--- src/rtl/btn_event_arbiter.sv ---
// Push-button front end: per-button debounce, SHORT/LONG press
// classification and a round-robin funnel onto one event port.
module btn_event_arbiter #(
  parameter int N_BTN   = 4,
  parameter int DB_MS   = 5,
  parameter int LONG_MS = 1000
) (
  input  logic                     clk_1kHz,
  input  logic                     rst,
  input  logic [N_BTN-1:0]         btn_raw,
  output logic [N_BTN-1:0]         btn_level,
  output logic                     evt_valid,
  input  logic                     evt_ready,
  output logic [$clog2(N_BTN)-1:0] evt_id,
  output logic                     evt_long,
  output logic                     evt_overrun
);

  localparam int IW = $clog2(N_BTN);
  localparam int CW = $clog2(DB_MS + 1);
  localparam int HW = $clog2(LONG_MS + 1);

  typedef enum logic [1:0] {
    S_IDLE,
    S_PRESSED,
    S_HELD
  } press_e;

  logic [N_BTN-1:0] sync1_q;
  logic [N_BTN-1:0] sync2_q;
  logic [N_BTN-1:0] level_q;
  logic [N_BTN-1:0] level_d;
  logic [CW-1:0]    cnt_q [N_BTN];
  logic [CW-1:0]    cnt_d [N_BTN];

  press_e           state_q [N_BTN];
  press_e           state_d [N_BTN];
  logic [HW-1:0]    hc_q [N_BTN];
  logic [HW-1:0]    hc_d [N_BTN];
  logic [N_BTN-1:0] post;
  logic [N_BTN-1:0] post_long;

  logic [N_BTN-1:0] pend_q;
  logic [N_BTN-1:0] pend_d;
  logic [N_BTN-1:0] pend_long_q;
  logic [N_BTN-1:0] pend_long_d;
  logic             overrun_q;
  logic             overrun_d;

  logic [N_BTN-1:0] avail;
  logic             found;
  logic [IW-1:0]    sel;
  logic             load;
  logic             valid_q;
  logic             valid_d;
  logic [IW-1:0]    id_q;
  logic [IW-1:0]    id_d;
  logic             long_q;
  logic             long_d;
  logic [IW-1:0]    lg_q;
  logic [IW-1:0]    lg_d;

  always_ff @(posedge clk_1kHz) begin
    if (rst) begin
      sync1_q     <= '0;
      sync2_q     <= '0;
      level_q     <= '0;
      pend_q      <= '0;
      pend_long_q <= '0;
      overrun_q   <= 1'b0;
      valid_q     <= 1'b0;
      id_q        <= '0;
      long_q      <= 1'b0;
      lg_q        <= IW'(N_BTN - 1);
      for (int i = 0; i < N_BTN; i++) begin
        cnt_q[i]   <= '0;
        hc_q[i]    <= '0;
        state_q[i] <= S_IDLE;
      end
    end else begin
      sync1_q     <= btn_raw;
      sync2_q     <= sync1_q;
      level_q     <= level_d;
      pend_q      <= pend_d;
      pend_long_q <= pend_long_d;
      overrun_q   <= overrun_d;
      valid_q     <= valid_d;
      id_q        <= id_d;
      long_q      <= long_d;
      lg_q        <= lg_d;
      for (int i = 0; i < N_BTN; i++) begin
        cnt_q[i]   <= cnt_d[i];
        hc_q[i]    <= hc_d[i];
        state_q[i] <= state_d[i];
      end
    end
  end

  // Level only moves after DB_MS consecutive disagreeing samples.
  always_comb begin
    level_d = level_q;
    for (int i = 0; i < N_BTN; i++) begin
      cnt_d[i] = '0;
      if (sync2_q[i] != level_q[i]) begin
        if (cnt_q[i] == CW'(DB_MS - 1)) begin
          level_d[i] = sync2_q[i];
        end else begin
          cnt_d[i] = cnt_q[i] + CW'(1);
        end
      end
    end
  end

  always_comb begin
    post      = '0;
    post_long = '0;
    for (int i = 0; i < N_BTN; i++) begin
      state_d[i] = state_q[i];
      hc_d[i]    = hc_q[i];
      unique case (state_q[i])
        S_IDLE: begin
          if (level_q[i]) begin
            state_d[i] = S_PRESSED;
            hc_d[i]    = '0;
          end
        end
        S_PRESSED: begin
          if (!level_q[i]) begin
            post[i]    = 1'b1;
            state_d[i] = S_IDLE;
          end else if (hc_q[i] == HW'(LONG_MS - 1)) begin
            post[i]      = 1'b1;
            post_long[i] = 1'b1;
            state_d[i]   = S_HELD;
          end else begin
            hc_d[i] = hc_q[i] + HW'(1);
          end
        end
        S_HELD: begin
          if (!level_q[i]) begin
            state_d[i] = S_IDLE;
          end
        end
        default: state_d[i] = S_IDLE;
      endcase
    end
  end

  // A fresh post may bypass its empty slot straight into the output.
  assign avail = pend_q | post;

  always_comb begin
    int idx;
    found = 1'b0;
    sel   = '0;
    idx   = 0;
    for (int k = 1; k <= N_BTN; k++) begin
      idx = int'(lg_q) + k;
      if (idx >= N_BTN) begin
        idx = idx - N_BTN;
      end
      if (!found && avail[idx]) begin
        found = 1'b1;
        sel   = IW'(idx);
      end
    end
  end

  assign load = (!valid_q || evt_ready) && found;

  always_comb begin
    valid_d = valid_q;
    id_d    = id_q;
    long_d  = long_q;
    lg_d    = lg_q;
    if (load) begin
      valid_d = 1'b1;
      id_d    = sel;
      long_d  = pend_q[sel] ? pend_long_q[sel] : post_long[sel];
      lg_d    = sel;
    end else if (evt_ready) begin
      valid_d = 1'b0;
    end
  end

  always_comb begin
    pend_d      = pend_q;
    pend_long_d = pend_long_q;
    overrun_d   = overrun_q;
    for (int i = 0; i < N_BTN; i++) begin
      if (load && sel == IW'(i)) begin
        pend_d[i] = 1'b0;
        if (post[i] && pend_q[i]) begin
          pend_d[i]      = 1'b1;
          pend_long_d[i] = post_long[i];
        end
      end else if (post[i]) begin
        pend_d[i]      = 1'b1;
        pend_long_d[i] = post_long[i];
        if (pend_q[i]) begin
          overrun_d = 1'b1;
        end
      end
    end
  end

  assign btn_level   = level_q;
  assign evt_valid   = valid_q;
  assign evt_id      = id_q;
  assign evt_long    = long_q;
  assign evt_overrun = overrun_q;

endmodule

--- config.mk ---
export PLATFORM = asap7
export DESIGN_NAME = btn_event_arbiter
export DESIGN_NICKNAME = d
export VERILOG_FILES = /design/src/rtl/btn_event_arbiter.sv
export SDC_FILE = /design/constraint.sdc
export NUM_CORES = 1
export LEC_CHECK = 0
export ABC_AREA = 1
export BUFFER_PORTS_ARGS = -buffer_cell BUFx2_ASAP7_75t_R
export CORE_ASPECT_RATIO = 2
export CORE_MARGIN = 1
export CORE_UTILIZATION = 60
export CORNER = BC
export DETAILED_ROUTE_END_ITERATION = 12
export PLACE_DENSITY = 0.85
export REMOVE_ABC_BUFFERS = 1
export SLEW_MARGIN = 20
export SYNTH_ARGS = -nofsm -noshare
export SYNTH_HDL_FRONTEND = slang
export SYNTH_SLANG_ARGS = --single-unit
--- constraint.sdc ---
# times in ps, capacitances in fF
create_clock -name clk_1kHz -period 330 [get_ports clk_1kHz]
set_input_delay 33 -clock clk_1kHz [delete_from_list [all_inputs] [get_ports clk_1kHz]]
set_output_delay 33 -clock clk_1kHz [all_outputs]
set_load 3 [all_outputs]
==> summary.txt, run 1 <==
Final Hold Viols: 0
X dimension of the die: 9.84 microns
Slew HR: 0.738
Remaining DRCs: 0
Tightest Pin Transition: 83.8 ps
Starting density of the core: 0.617
Final GP Congestion: 0.588
Synthesized area per cell: 0.122 sq um
Fraction of the cycle the final worst path needs: 0.961
Area added between synthesis and finish: 8.28%
M4 routed wirelength: 58 microns
Post-Route Skew: 4.16 ps
Clock buffer count from CTS: 9
Global routing usage on M4: 0.0174
CTS tree: built
Most instantiated flip-flop cell in the synthesis netlist: DFFHQNx1_ASAP7_75t_R
Clock buffer depth: 2
Cells on Worst Hold Path: 3
M2 capacity usage during global routing: 0.151
Final period demand of the worst path: 317 ps
Max rail drop VDD: 3100 uV
Startpoint kind of the worst setup timing path: register
Largest net degree at the start of global routing: 31
Share of final-layout standard cells stronger than drive strength 1: 0.258
Worst Path Required: 367 ps
IO buf count: 15
Later-pin clock latency in the skew report: 49 ps
Accumulated negative setup slack: 0 ps
Setup Fix Bufs, Post-CTS: 0
Yosys top cell by area: DFFHQNx1_ASAP7_75t_R
Global-route wire length before repair: 2.08 mm
Library cells used by synthesis: 31
Signal arrival time at the worst endpoint: 354 ps
Number of global-route vias before repair: 4839
GR Overflow Total: 0
Final Slew Violations: 0
Number of vias after detailed routing: 4803
Total length of routed M3 wires: 758 microns
Detailed Place HPWL: 996 microns
Number of placed I/O pins: 16
Most utilized layer in the global route result: M3
Post-Synthesis Cells: 606
1st-iter DRT viols: 53
Crit Reg-Reg Endpoint: evt_long$_SDFFE_PP0P_
Number of rows created at floorplan: 57
Total leakage power: 50.6 nW
Final design area excluding fillers: 79.9 sq um
Endpoint of the worst hold-timing path: sync1_q[3]$_SDFF_PP0_
Total routing resource utilization after global routing: 0.0904
YS warnings: 1
Seq cells post-synth: 87
Drt via density: 6.43
Cell type of the slowest stage on the worst timing path: DFFHQNx1_ASAP7_75t_R
Proportion of netlist area held by the largest area contributor: 0.344
Wire length per cell: 1.67 microns
RSZ-0062 raised after global routing: false
Type of destination of the critical path: register
Synth async-reset ratio: 0
Source of the worst register-to-register timing path: hc_q[0][1]$_SDFFE_PP0P_
Max-capacitance violation count: 0
Share of the yosys chip area belonging to registers: 0.344
M3 capacity usage during global routing: 0.228
Die Span Y: 17.7 microns
Setup slack on the worst flop-to-flop path: 13 ps
Nets@finish: 635
First-pass iteration count of the detailed router: 3
Power per cell area: 8350 nW/um^2
Placed inst area: 77.6 sq um
Peak fanout along the critical path: 7
Routed Antenna Nets: 0
Final setup violating endpoints: 0
Floorplan die area: 174 sq um
Status: completed
Number of antenna repair diodes: 0
Top cells by area in the synthesized netlist: DFFHQNx1_ASAP7_75t_R 34%, NOR2x1_ASAP7_75t_R 7.9%, NAND2x1_ASAP7_75t_R 7.1%
Final core occ: 0.668
Hold Path Origin: btn_raw[3]
Number of levels the H-tree was split into: 3
Buffer type at the clock tree root: BUFx4_ASAP7_75t_R
Most common cell type on the critical path: NOR2x2_ASAP7_75t_R
Post-Route WL: 1.25 mm
R2R depth: 18
Sink count of the clock tree: 87
Type of the tightest min-delay check: input pin to register
Worst Path Class, Setup: register to register
Worst hold-check slack: 4.51 ps
Maximum operating frequency: 3150 MHz
Mapped cell area: 73.8 sq um
Highest cell delay on the worst timing path: 47 ps
Critical-path cell list: NOR2x2 -> NAND2x2 -> NOR2x2 -> AOI21x1 -> NOR2x2 -> OAI21x1 -> NAND2x1 -> NOR2x2 -> NAND2x2 -> NOR2x2 -> OAI21x1 -> BUFx6f -> NOR2x1 -> OAI21x1 -> NAND2x1 -> AOI21x1 -> OAI21x1 -> AOI21x1
Core outline area: 120 sq um
WL M2: 383 microns
Clock transition at the registers of the reported paths: 22 ps
-- sequential cells by signal (all words and copies together), names as in the netlist, 2 cells and up --
signal       flops
btn_level        4
lg_q             2
cnt_q           12
pend_q           4
state_q          8
pend_long_q      4
sync1_q          4
evt_id           2
hc_q            40
sync2_q          4
-- cell usage after synthesis, types with 15 or more instances --
library cell           n
AOI21x1_ASAP7_75t_R   37
OA21x2_ASAP7_75t_R    15
NAND2x1_ASAP7_75t_R   60
AND2x2_ASAP7_75t_R    37
AND3x1_ASAP7_75t_R    37
INVx1_ASAP7_75t_R     86
AO21x1_ASAP7_75t_R    30
BUFx2_ASAP7_75t_R     19
OA211x2_ASAP7_75t_R   20
NOR2x1_ASAP7_75t_R    67
DFFHQNx1_ASAP7_75t_R  87
OAI21x1_ASAP7_75t_R   30
-- layout make-up --
type                       count  area, sq um
multi-input combinational    404         42.4
timing repair buffer          34         2.74
fill                         605         39.8
sequential                    87         25.4
clock buffer                  11         1.27
inverter                      92         4.11
tap                          114         3.32
clock inverter                 5        0.671
-- worst max path at each step --
stage               cells past startpoint                     endpoint               startpoint
floorplan                              12       pend_q[0]$_SDFFE_PP0P_     lg_q[0]$_SDFFE_PP1P_
global placement                       16  pend_long_q[3]$_SDFFE_PP0P_  hc_q[1][6]$_SDFFE_PP0P_
detailed placement                     17        evt_long$_SDFFE_PP0P_  hc_q[1][6]$_SDFFE_PP0P_
CTS                                    17        evt_long$_SDFFE_PP0P_  hc_q[1][6]$_SDFFE_PP0P_
global route                           18        evt_long$_SDFFE_PP0P_  hc_q[0][1]$_SDFFE_PP0P_
finish                                 18        evt_long$_SDFFE_PP0P_  hc_q[0][1]$_SDFFE_PP0P_
-- metal layers --
layer,part of all wire,vias up
M2,0.31,2599
M7,0,-
M4,0.046,33
M6,0,0
M3,0.61,168
M5,0.038,0
M1,-,2003
-- critical path, delay by kind of cell, from the launching register on --
family	cells	cell delay [ps]
AO/OA/AOI/OAI	7	94
buffers and inverters	1	22
flip-flops	1	47
AND/OR/NAND/NOR	10	135
-- metrics by stage --
step | total power [mW] | instances | worst slack, ps
2_1_floorplan | 0.424 | 583 | -46.0
6_report | 0.667 | 747 | 13.0
4_1_cts | 0.670 | 747 | 14.5
3_5_place_dp | 0.430 | 726 | 16.9
3_3_place_gp | 0.430 | 726 | 21.2
5_1_grt | 0.681 | 747 | 1.03
-- placed cells by master (no fill, tap or decap), types with 13 or more instances in the layout --
| cell | netlist | routed |
|---|---|---|
| OAI21x1_ASAP7_75t_R | 30 | 30 |
| AND2x2_ASAP7_75t_R | 37 | 37 |
| INVx1_ASAP7_75t_R | 86 | 86 |
| NOR2x1_ASAP7_75t_R | 67 | 67 |
| AND3x1_ASAP7_75t_R | 37 | 37 |
| NAND2x1_ASAP7_75t_R | 60 | 60 |
| OA21x2_ASAP7_75t_R | 15 | 15 |
| BUFx3_ASAP7_75t_R | 1 | 13 |
| AO21x1_ASAP7_75t_R | 30 | 30 |
| AOI21x1_ASAP7_75t_R | 37 | 37 |
| BUFx2_ASAP7_75t_R | 19 | 20 |
| DFFHQNx1_ASAP7_75t_R | 87 | 86 |
| OA211x2_ASAP7_75t_R | 20 | 20 |
-- cells by family (layout without fill, tap and decap cells) --
logic type                count (synthesis)  in the layout  share of synthesized area
and+or+nand+nor                         249            249                      0.332
buffers and inverters                   115            142                     0.0816
AOI/OAI and AO/OA                       144            144                      0.218
DFF                                      87             87                      0.344
xor gates and xnor gates                 11             11                     0.0239
-- repair_timing --
action,in CTS,in global routing
hold buffers,5,0
hold endpoints to repair,5,0
endpoints found under the setup margin,0,1
gates resized for setup,0,1
-- power breakdown --
part,internal (mW),total (mW),switching (mW)
sequential,0.396,0.398,0.00165
clock,0.104,0.252,0.148
combinational,0.00741,0.0174,0.0100
total,0.508,0.667,0.160
Note: power is estimated with default switching activity, not from simulation.
==> run 2: changes to the inputs <==
--- a/config.mk
+++ b/config.mk
@@ -11,8 +11,10 @@
 export CORE_MARGIN = 1
 export CORE_UTILIZATION = 60
 export CORNER = BC
+export CTS_CLUSTER_DIAMETER = 20
 export DETAILED_ROUTE_END_ITERATION = 12
 export PLACE_DENSITY = 0.85
+export RECOVER_POWER = 50
 export REMOVE_ABC_BUFFERS = 1
 export SLEW_MARGIN = 20
 export SYNTH_ARGS = -nofsm -noshare
==> constraint.sdc (replaced) <==
# times in ps, capacitances in fF
create_clock -name clk_1kHz -period 336 [get_ports clk_1kHz]
set_input_delay 33.6 -clock clk_1kHz [delete_from_list [all_inputs] [get_ports clk_1kHz]]
set_output_delay 33.6 -clock clk_1kHz [all_outputs]
set_load 3 [all_outputs]
==> run 2 against run 1 <==
Compared with the run above: global-route usage decreased by 0.13 points; setup slack improved by 0.12 ps; critical path depth unchanged; core utilization about the same; sequential power decreased by 2%; sequential cell count unchanged; combinational power decreased by 6%; non-clock buffer count decreased by 5; critical path type unchanged.
==> summary.txt, run 2 (synthesis results as in run 1) <==
Number of rows created at floorplan: 57
Starting density of the core: 0.617
Post-Layout Cell Count: 742
Final core occ: 0.668
Max rail drop VDD: 3290 uV
Highest cell delay on the worst timing path: 47 ps
Power per cell area: 8720 nW/um^2
Detailed Place HPWL: 964 microns
Max-capacitance violation count: 0
Final Slew Violations: 0
Worst Path Required: 372 ps
Largest register by flop count: hc_q
Tot Pwr: 0.696 mW
Number of placed I/O pins: 16
WL M2: 392 microns
Remaining DRCs: 0
Number of vias after detailed routing: 4728
Crit Reg-Reg Endpoint: evt_long$_SDFFE_PP0P_
Number of global-route vias before repair: 4768
Share of final-layout standard cells stronger than drive strength 1: 0.245
Signal arrival time at the worst endpoint: 359 ps
Buffer type at the clock tree root: BUFx4_ASAP7_75t_R
IO buf count: 15
Final Hold Viols: 0
Global-route wire length before repair: 2.06 mm
Flip-flop count of the largest register after layout: 40
Floorplan die area: 174 sq um
Post-Route WL: 1.23 mm
Setup slack on the worst flop-to-flop path: 13 ps
Nets@finish: 630
Registers with the most flip-flops: hc_q: 40 flops, cnt_q: 12 flops, state_q: 8 flops
Final period demand of the worst path: 323 ps
Source of the worst register-to-register timing path: hc_q[0][0]$_SDFFE_PP0P_
Beginning of the critical path: hc_q[0][0]$_SDFFE_PP0P_
GR Overflow Total: 0
Final design area excluding fillers: 79.9 sq um
M4 routed wirelength: 45 microns
First-pass iteration count of the detailed router: 3
Critical-path cell list: NOR2x2 -> NAND2x2 -> NOR2x1 -> AOI21x1 -> NOR2x2 -> OAI21x1 -> NAND2x1 -> NOR2x2 -> NAND2x2 -> NOR2x2 -> OAI21x1 -> BUFx3 -> NOR2x1 -> OAI21x1 -> NAND2x1 -> AOI21x1 -> OAI21x1 -> AOI21x1
Die Span Y: 17.7 microns
Tightest Pin Transition: 81.8 ps
Cell type of the slowest stage on the worst timing path: DFFHQNx1_ASAP7_75t_R
Placed cell count: 722
Later-pin clock latency in the skew report: 50 ps
Type of the tightest min-delay check: input pin to register
Total leakage power: 50.2 nW
Area added between synthesis and finish: 8.24%
Worst Path Class, Setup: register to register
Clock transition at the registers of the reported paths: 22 ps
Largest net degree at the start of global routing: 24
X dimension of the die: 9.84 microns
Final setup violating endpoints: 0
Setup Fix Bufs, Post-CTS: 0
Drt via density: 6.37
Peak fanout along the critical path: 7
Cells on Worst Hold Path: 3
Number of antenna repair diodes: 0
Post-Route Skew: 4.00 ps
Clock buffer count from CTS: 9
Core outline area: 120 sq um
Final GP Congestion: 0.556
Sink count of the clock tree: 87
Wire length per cell: 1.66 microns
Routed Antenna Nets: 0
CTS tree: built
Status: completed
Most common library cell in the layout ignoring fill and taps: INVx1_ASAP7_75t_R
Leading cell types in the layout, fill and taps excluded: 88 x INVx1_ASAP7_75t_R, 87 x DFFHQNx1_ASAP7_75t_R, 68 x NOR2x1_ASAP7_75t_R
Maximum operating frequency: 3100 MHz
Startpoint kind of the worst setup timing path: register
Capture point of the critical path: evt_long$_SDFFE_PP0P_
Total length of routed M3 wires: 765 microns
Slew HR: 0.744
Kind of cell with the highest combined delay on the critical path: simple AND/OR/NAND/NOR gates
Type of destination of the critical path: register
R2R depth: 18
1st-iter DRT viols: 73
Number of cells on the critical path: 18
Number of levels the H-tree was split into: 3
Fraction of the cycle the final worst path needs: 0.961
Placed inst area: 77.2 sq um
RSZ-0062 raised after global routing: false
Critical path buffers and inverters: 1
Accumulated negative setup slack: 0 ps
Clock buffer depth: 2
Total routing resource utilization after global routing: 0.0891
==> run 2: worst min-delay path by stage <==
stage,from,end
after floorplan,rst,evt_long$_SDFFE_PP0P_
after global placement,sync1_q[3]$_SDFF_PP0_,sync2_q[3]$_SDFF_PP0_
after detailed placement,sync1_q[3]$_SDFF_PP0_,sync2_q[3]$_SDFF_PP0_
after CTS,btn_raw[3],sync1_q[3]$_SDFF_PP0_
after global routing,btn_raw[3],sync1_q[3]$_SDFF_PP0_
final,btn_raw[3],sync1_q[3]$_SDFF_PP0_
==> run 2: what timing repair did <==
item	CTS	global route
resized for setup	0	0
hold buffers	4	0
hold endpoints to repair	4	0
==> run 2: metal layers <==
layer  track usage  share of wire
M2           0.152           0.32
M3           0.228           0.62
M6               0              0
M7               0              0
M4          0.0176          0.037
M5          0.0241          0.021
==> run 2: layout make-up <==
cell class	instances	area, sq um
flip-flops and latches	87	25.4
clock buffers	11	1.59
inverters	92	4.08
repair buffers	29	2.23
well taps	114	3.32
multi-input cells	404	42.4
clock inverters	5	0.933
fillers	620	39.8
==> run 2: metrics by stage <==
stage | setup WS [ps] | hold slack, ps
floorplan | -40.0 | 28.3
global placement | 21.0 | 33.1
CTS | 16.0 | 3.77
detailed placement | 17.6 | 33.4
finish | 13.1 | 4.82
global route | 0.503 | 1.87
==> run 2: worst register-to-register path, stage delays in order, from the launching register on <==
cell                  delay [ps]
DFFHQNx1_ASAP7_75t_R          47
NOR2x2_ASAP7_75t_R            17
NAND2x2_ASAP7_75t_R           11
NOR2x1_ASAP7_75t_R            15
AOI21x1_ASAP7_75t_R           18
NOR2x2_ASAP7_75t_R            17
OAI21x1_ASAP7_75t_R           14
NAND2x1_ASAP7_75t_R           16
NOR2x2_ASAP7_75t_R            16
NAND2x2_ASAP7_75t_R           12
NOR2x2_ASAP7_75t_R            11
OAI21x1_ASAP7_75t_R           23
BUFx3_ASAP7_75t_R             27
NOR2x1_ASAP7_75t_R            12
OAI21x1_ASAP7_75t_R           12
NAND2x1_ASAP7_75t_R           12
AOI21x1_ASAP7_75t_R           12
OAI21x1_ASAP7_75t_R           10
AOI21x1_ASAP7_75t_R            9
==> run 2: report_power, final <==
part / switching [mW] / internal, mW
logic: 0.00967 / 0.00663
registers: 0.00162 / 0.389
clock network: 0.153 / 0.136
==> run 3: changes to the inputs <==
--- a/config.mk
+++ b/config.mk
@@ -9,13 +9,14 @@
 export BUFFER_PORTS_ARGS = -buffer_cell BUFx2_ASAP7_75t_R
 export CORE_ASPECT_RATIO = 2
 export CORE_MARGIN = 1
-export CORE_UTILIZATION = 60
+export CORE_UTILIZATION = 55
 export CORNER = BC
 export CTS_CLUSTER_DIAMETER = 20
 export DETAILED_ROUTE_END_ITERATION = 12
-export PLACE_DENSITY = 0.85
+export PLACE_DENSITY = 0.8
 export RECOVER_POWER = 50
 export REMOVE_ABC_BUFFERS = 1
+export SETUP_SLACK_MARGIN = 30.0
 export SLEW_MARGIN = 20
 export SYNTH_ARGS = -nofsm -noshare
 export SYNTH_HDL_FRONTEND = slang
==> run 3 against run 2 <==
Compared with the run above: clock power decreased by 12%; largest cell class unchanged; clock skew increased by 0.31 ps; largest power group unchanged; sequential power about the same.
==> summary.txt, run 3 (synthesis results as in run 1) <==
Slew HR: 0.755
Share of final-layout standard cells stronger than drive strength 1: 0.298
Floorplan die area: 187 sq um
Cell type of the slowest stage on the worst timing path: DFFHQNx1_ASAP7_75t_R
Routed Antenna Nets: 0
Number of antenna repair diodes: 0
Registers with the most flip-flops: hc_q: 40 flops, cnt_q: 12 flops, state_q: 8 flops
Status: completed
Placement-stage worst setup slack: 18.5 ps
Type of destination of the critical path: register
Global-route wire length before repair: 2.13 mm
Maximum operating frequency: 3220 MHz
Power per cell area: 7980 nW/um^2
Starting density of the core: 0.559
Tightest Pin Transition: 78.5 ps
Remaining DRCs: 0
Sink count of the clock tree: 87
Clock buffer count from CTS: 9
Crit Reg-Reg Endpoint: evt_long$_SDFFE_PP0P_
Drt via density: 6.26
Leading cell types in the layout, fill and taps excluded: 88 x INVx1_ASAP7_75t_R, 85 x DFFHQNx1_ASAP7_75t_R, 66 x NOR2x1_ASAP7_75t_R
GR Overflow Total: 0
Detailed Place HPWL: 1.00 mm
Max rail drop VDD: 2490 uV
Peak fanout along the critical path: 7
Buffer type at the clock tree root: BUFx4_ASAP7_75t_R
Worst Path Class, Setup: register to register
RSZ-0062 raised after global routing: true
Area added between synthesis and finish: 12.2%
Most common library cell in the layout ignoring fill and taps: INVx1_ASAP7_75t_R
1st-iter DRT viols: 64
Critical-path cell list: NOR3x2 -> NAND2x1 -> OAI21x1 -> AOI21x1 -> NAND2x1 -> NAND2x1 -> NAND2x1 -> NAND2x2 -> NOR2x2 -> OAI21x1 -> BUFx6f -> NOR2x1 -> OAI21x1 -> NAND2x1 -> AOI21x1 -> OAI21x1 -> AOI21x1
Tot Pwr: 0.661 mW
R2R depth: 17
Cells on Worst Hold Path: 2
Largest net degree at the start of global routing: 30
Clock transition at the registers of the reported paths: 21 ps
Fraction of the cycle the final worst path needs: 0.924
X dimension of the die: 10.2 microns
Total routing resource utilization after global routing: 0.0877
Post-Route WL: 1.29 mm
Number of vias after detailed routing: 4917
CTS tree: built
Clock buffer depth: 2
Number of rows created at floorplan: 60
Placed cell count: 731
Flip-flop count of the largest register after layout: 40
Hold Path Origin: rst
Type of the tightest min-delay check: input pin to register
Largest register by flop count: hc_q
Endpoint of the worst hold-timing path: sync2_q[2]$_SDFF_PP0_
Signal arrival time at the worst endpoint: 348 ps
Post-Route Skew: 4.32 ps
Startpoint kind of the worst setup timing path: register
Number of placed I/O pins: 16
Final GP Congestion: 0.551
PnR worst setup slack: 25.4 ps
Worst Path Required: 374 ps
Post-Layout Cell Count: 785
Number of global-route vias before repair: 4913
Final Hold Viols: 0
Max-capacitance violation count: 0
Highest cell delay on the worst timing path: 56 ps
Wire length per cell: 1.65 microns
Source of the worst register-to-register timing path: hc_q[1][7]$_SDFFE_PP0P_
Worst hold-check slack: 1.82 ps
Most common cell type on the critical path: NAND2x1_ASAP7_75t_R
Core outline area: 132 sq um
Setup slack on the worst flop-to-flop path: 25 ps
Final period demand of the worst path: 311 ps
Total leakage power: 55.3 nW
IO buf count: 15
Accumulated negative setup slack: 0 ps
Die Span Y: 18.4 microns
Nets@finish: 667
First-pass iteration count of the detailed router: 4
Final Slew Violations: 0
Later-pin clock latency in the skew report: 50 ps
Number of levels the H-tree was split into: 3
Final setup violating endpoints: 0
==> run 3: cell types whose count changed in the layout (fill, tap and decap cells not counted), moves of 2 or more <==
| cell | delta |
|---|---|
| BUFx3_ASAP7_75t_R | +33 |
| NAND2x2_ASAP7_75t_R | +2 |
| NOR2x2_ASAP7_75t_R | +2 |
| BUFx2_ASAP7_75t_R | +3 |
| NAND2x1_ASAP7_75t_R | -2 |
| CKINVDCx5p33_ASAP7_75t_R | -2 |
| DFFHQNx2_ASAP7_75t_R | +2 |
| DFFHQNx1_ASAP7_75t_R | -2 |
| NOR2x1_ASAP7_75t_R | -2 |
==> run 3: timing repair <==
action,4_1_cts,5_1_grt
setup buffers,13,20
gates cloned,0,0
pin swaps,13,32
hold buffers,5,0
setup endpoints to repair,5,7
endpoints found under the hold margin,5,0
gates resized for setup,7,2
==> run 3: per-stage QoR <==
| step | area (sq um) | util |
|---|---|---|
| CTS | 81.1 | 0.614 |
| global placement | 77.6 | 0.588 |
| finish | 82.8 | 0.627 |
| global route | 82.8 | 0.627 |
| detailed placement | 77.6 | 0.588 |
| floorplan | 71.9 | - |
==> run 3: worst max-delay path, delay by kind of cell, from the launching register on <==
family | cells | cell delay [ps]
AOI/OAI and AO/OA | 7 | 98
buffers and inverters | 1 | 20
DFF | 1 | 56
and+or+nand+nor | 9 | 118
==> run 3: layout make-up <==
class                      count  area (sq um)
clock buffer                  10          1.15
clock inverter                 6         0.627
fill                         691          49.3
inverter                      92          4.08
multi-input combinational    404          42.6
sequential                    87          25.4
tap                          120          3.50
timing repair buffer          66          5.48
==> run 3: worst max path at each step <==
stage	from	endpoint	slack, ps	depth (start not counted)
floorplan	lg_q[0]$_SDFFE_PP1P_	pend_q[0]$_SDFFE_PP0P_	-40	12
global placement	hc_q[1][6]$_SDFFE_PP0P_	evt_long$_SDFFE_PP0P_	20	17
detailed placement	hc_q[1][5]$_SDFFE_PP0P_	pend_q[0]$_SDFFE_PP0P_	19	16
CTS	hc_q[3][0]$_SDFFE_PP0P_	pend_long_q[2]$_SDFFE_PP0P_	29	17
global route	hc_q[1][7]$_SDFFE_PP0P_	evt_long$_SDFFE_PP0P_	12	17
finish	hc_q[1][7]$_SDFFE_PP0P_	evt_long$_SDFFE_PP0P_	25	17
==> run 3: power breakdown <==
group | total (mW) | internal, mW | leakage (nW) | switching, mW
Clock | 0.253 | 0.0995 | 1.42 | 0.154
Sequential | 0.391 | 0.389 | 14.3 | 0.00166
Combinational | 0.0170 | 0.00700 | 39.5 | 0.00999
==> run 3: per-layer routing <==
metal | vias up | routed length (microns) | track usage
M1 | 2067 | - | -
M2 | 2684 | 400 | 0.150
M3 | 141 | 805 | 0.222
M4 | 25 | 53 | 0.0174
M5 | 0 | 34 | 0.0258
M6 | 0 | 0 | 0
M7 | - | 0 | 0
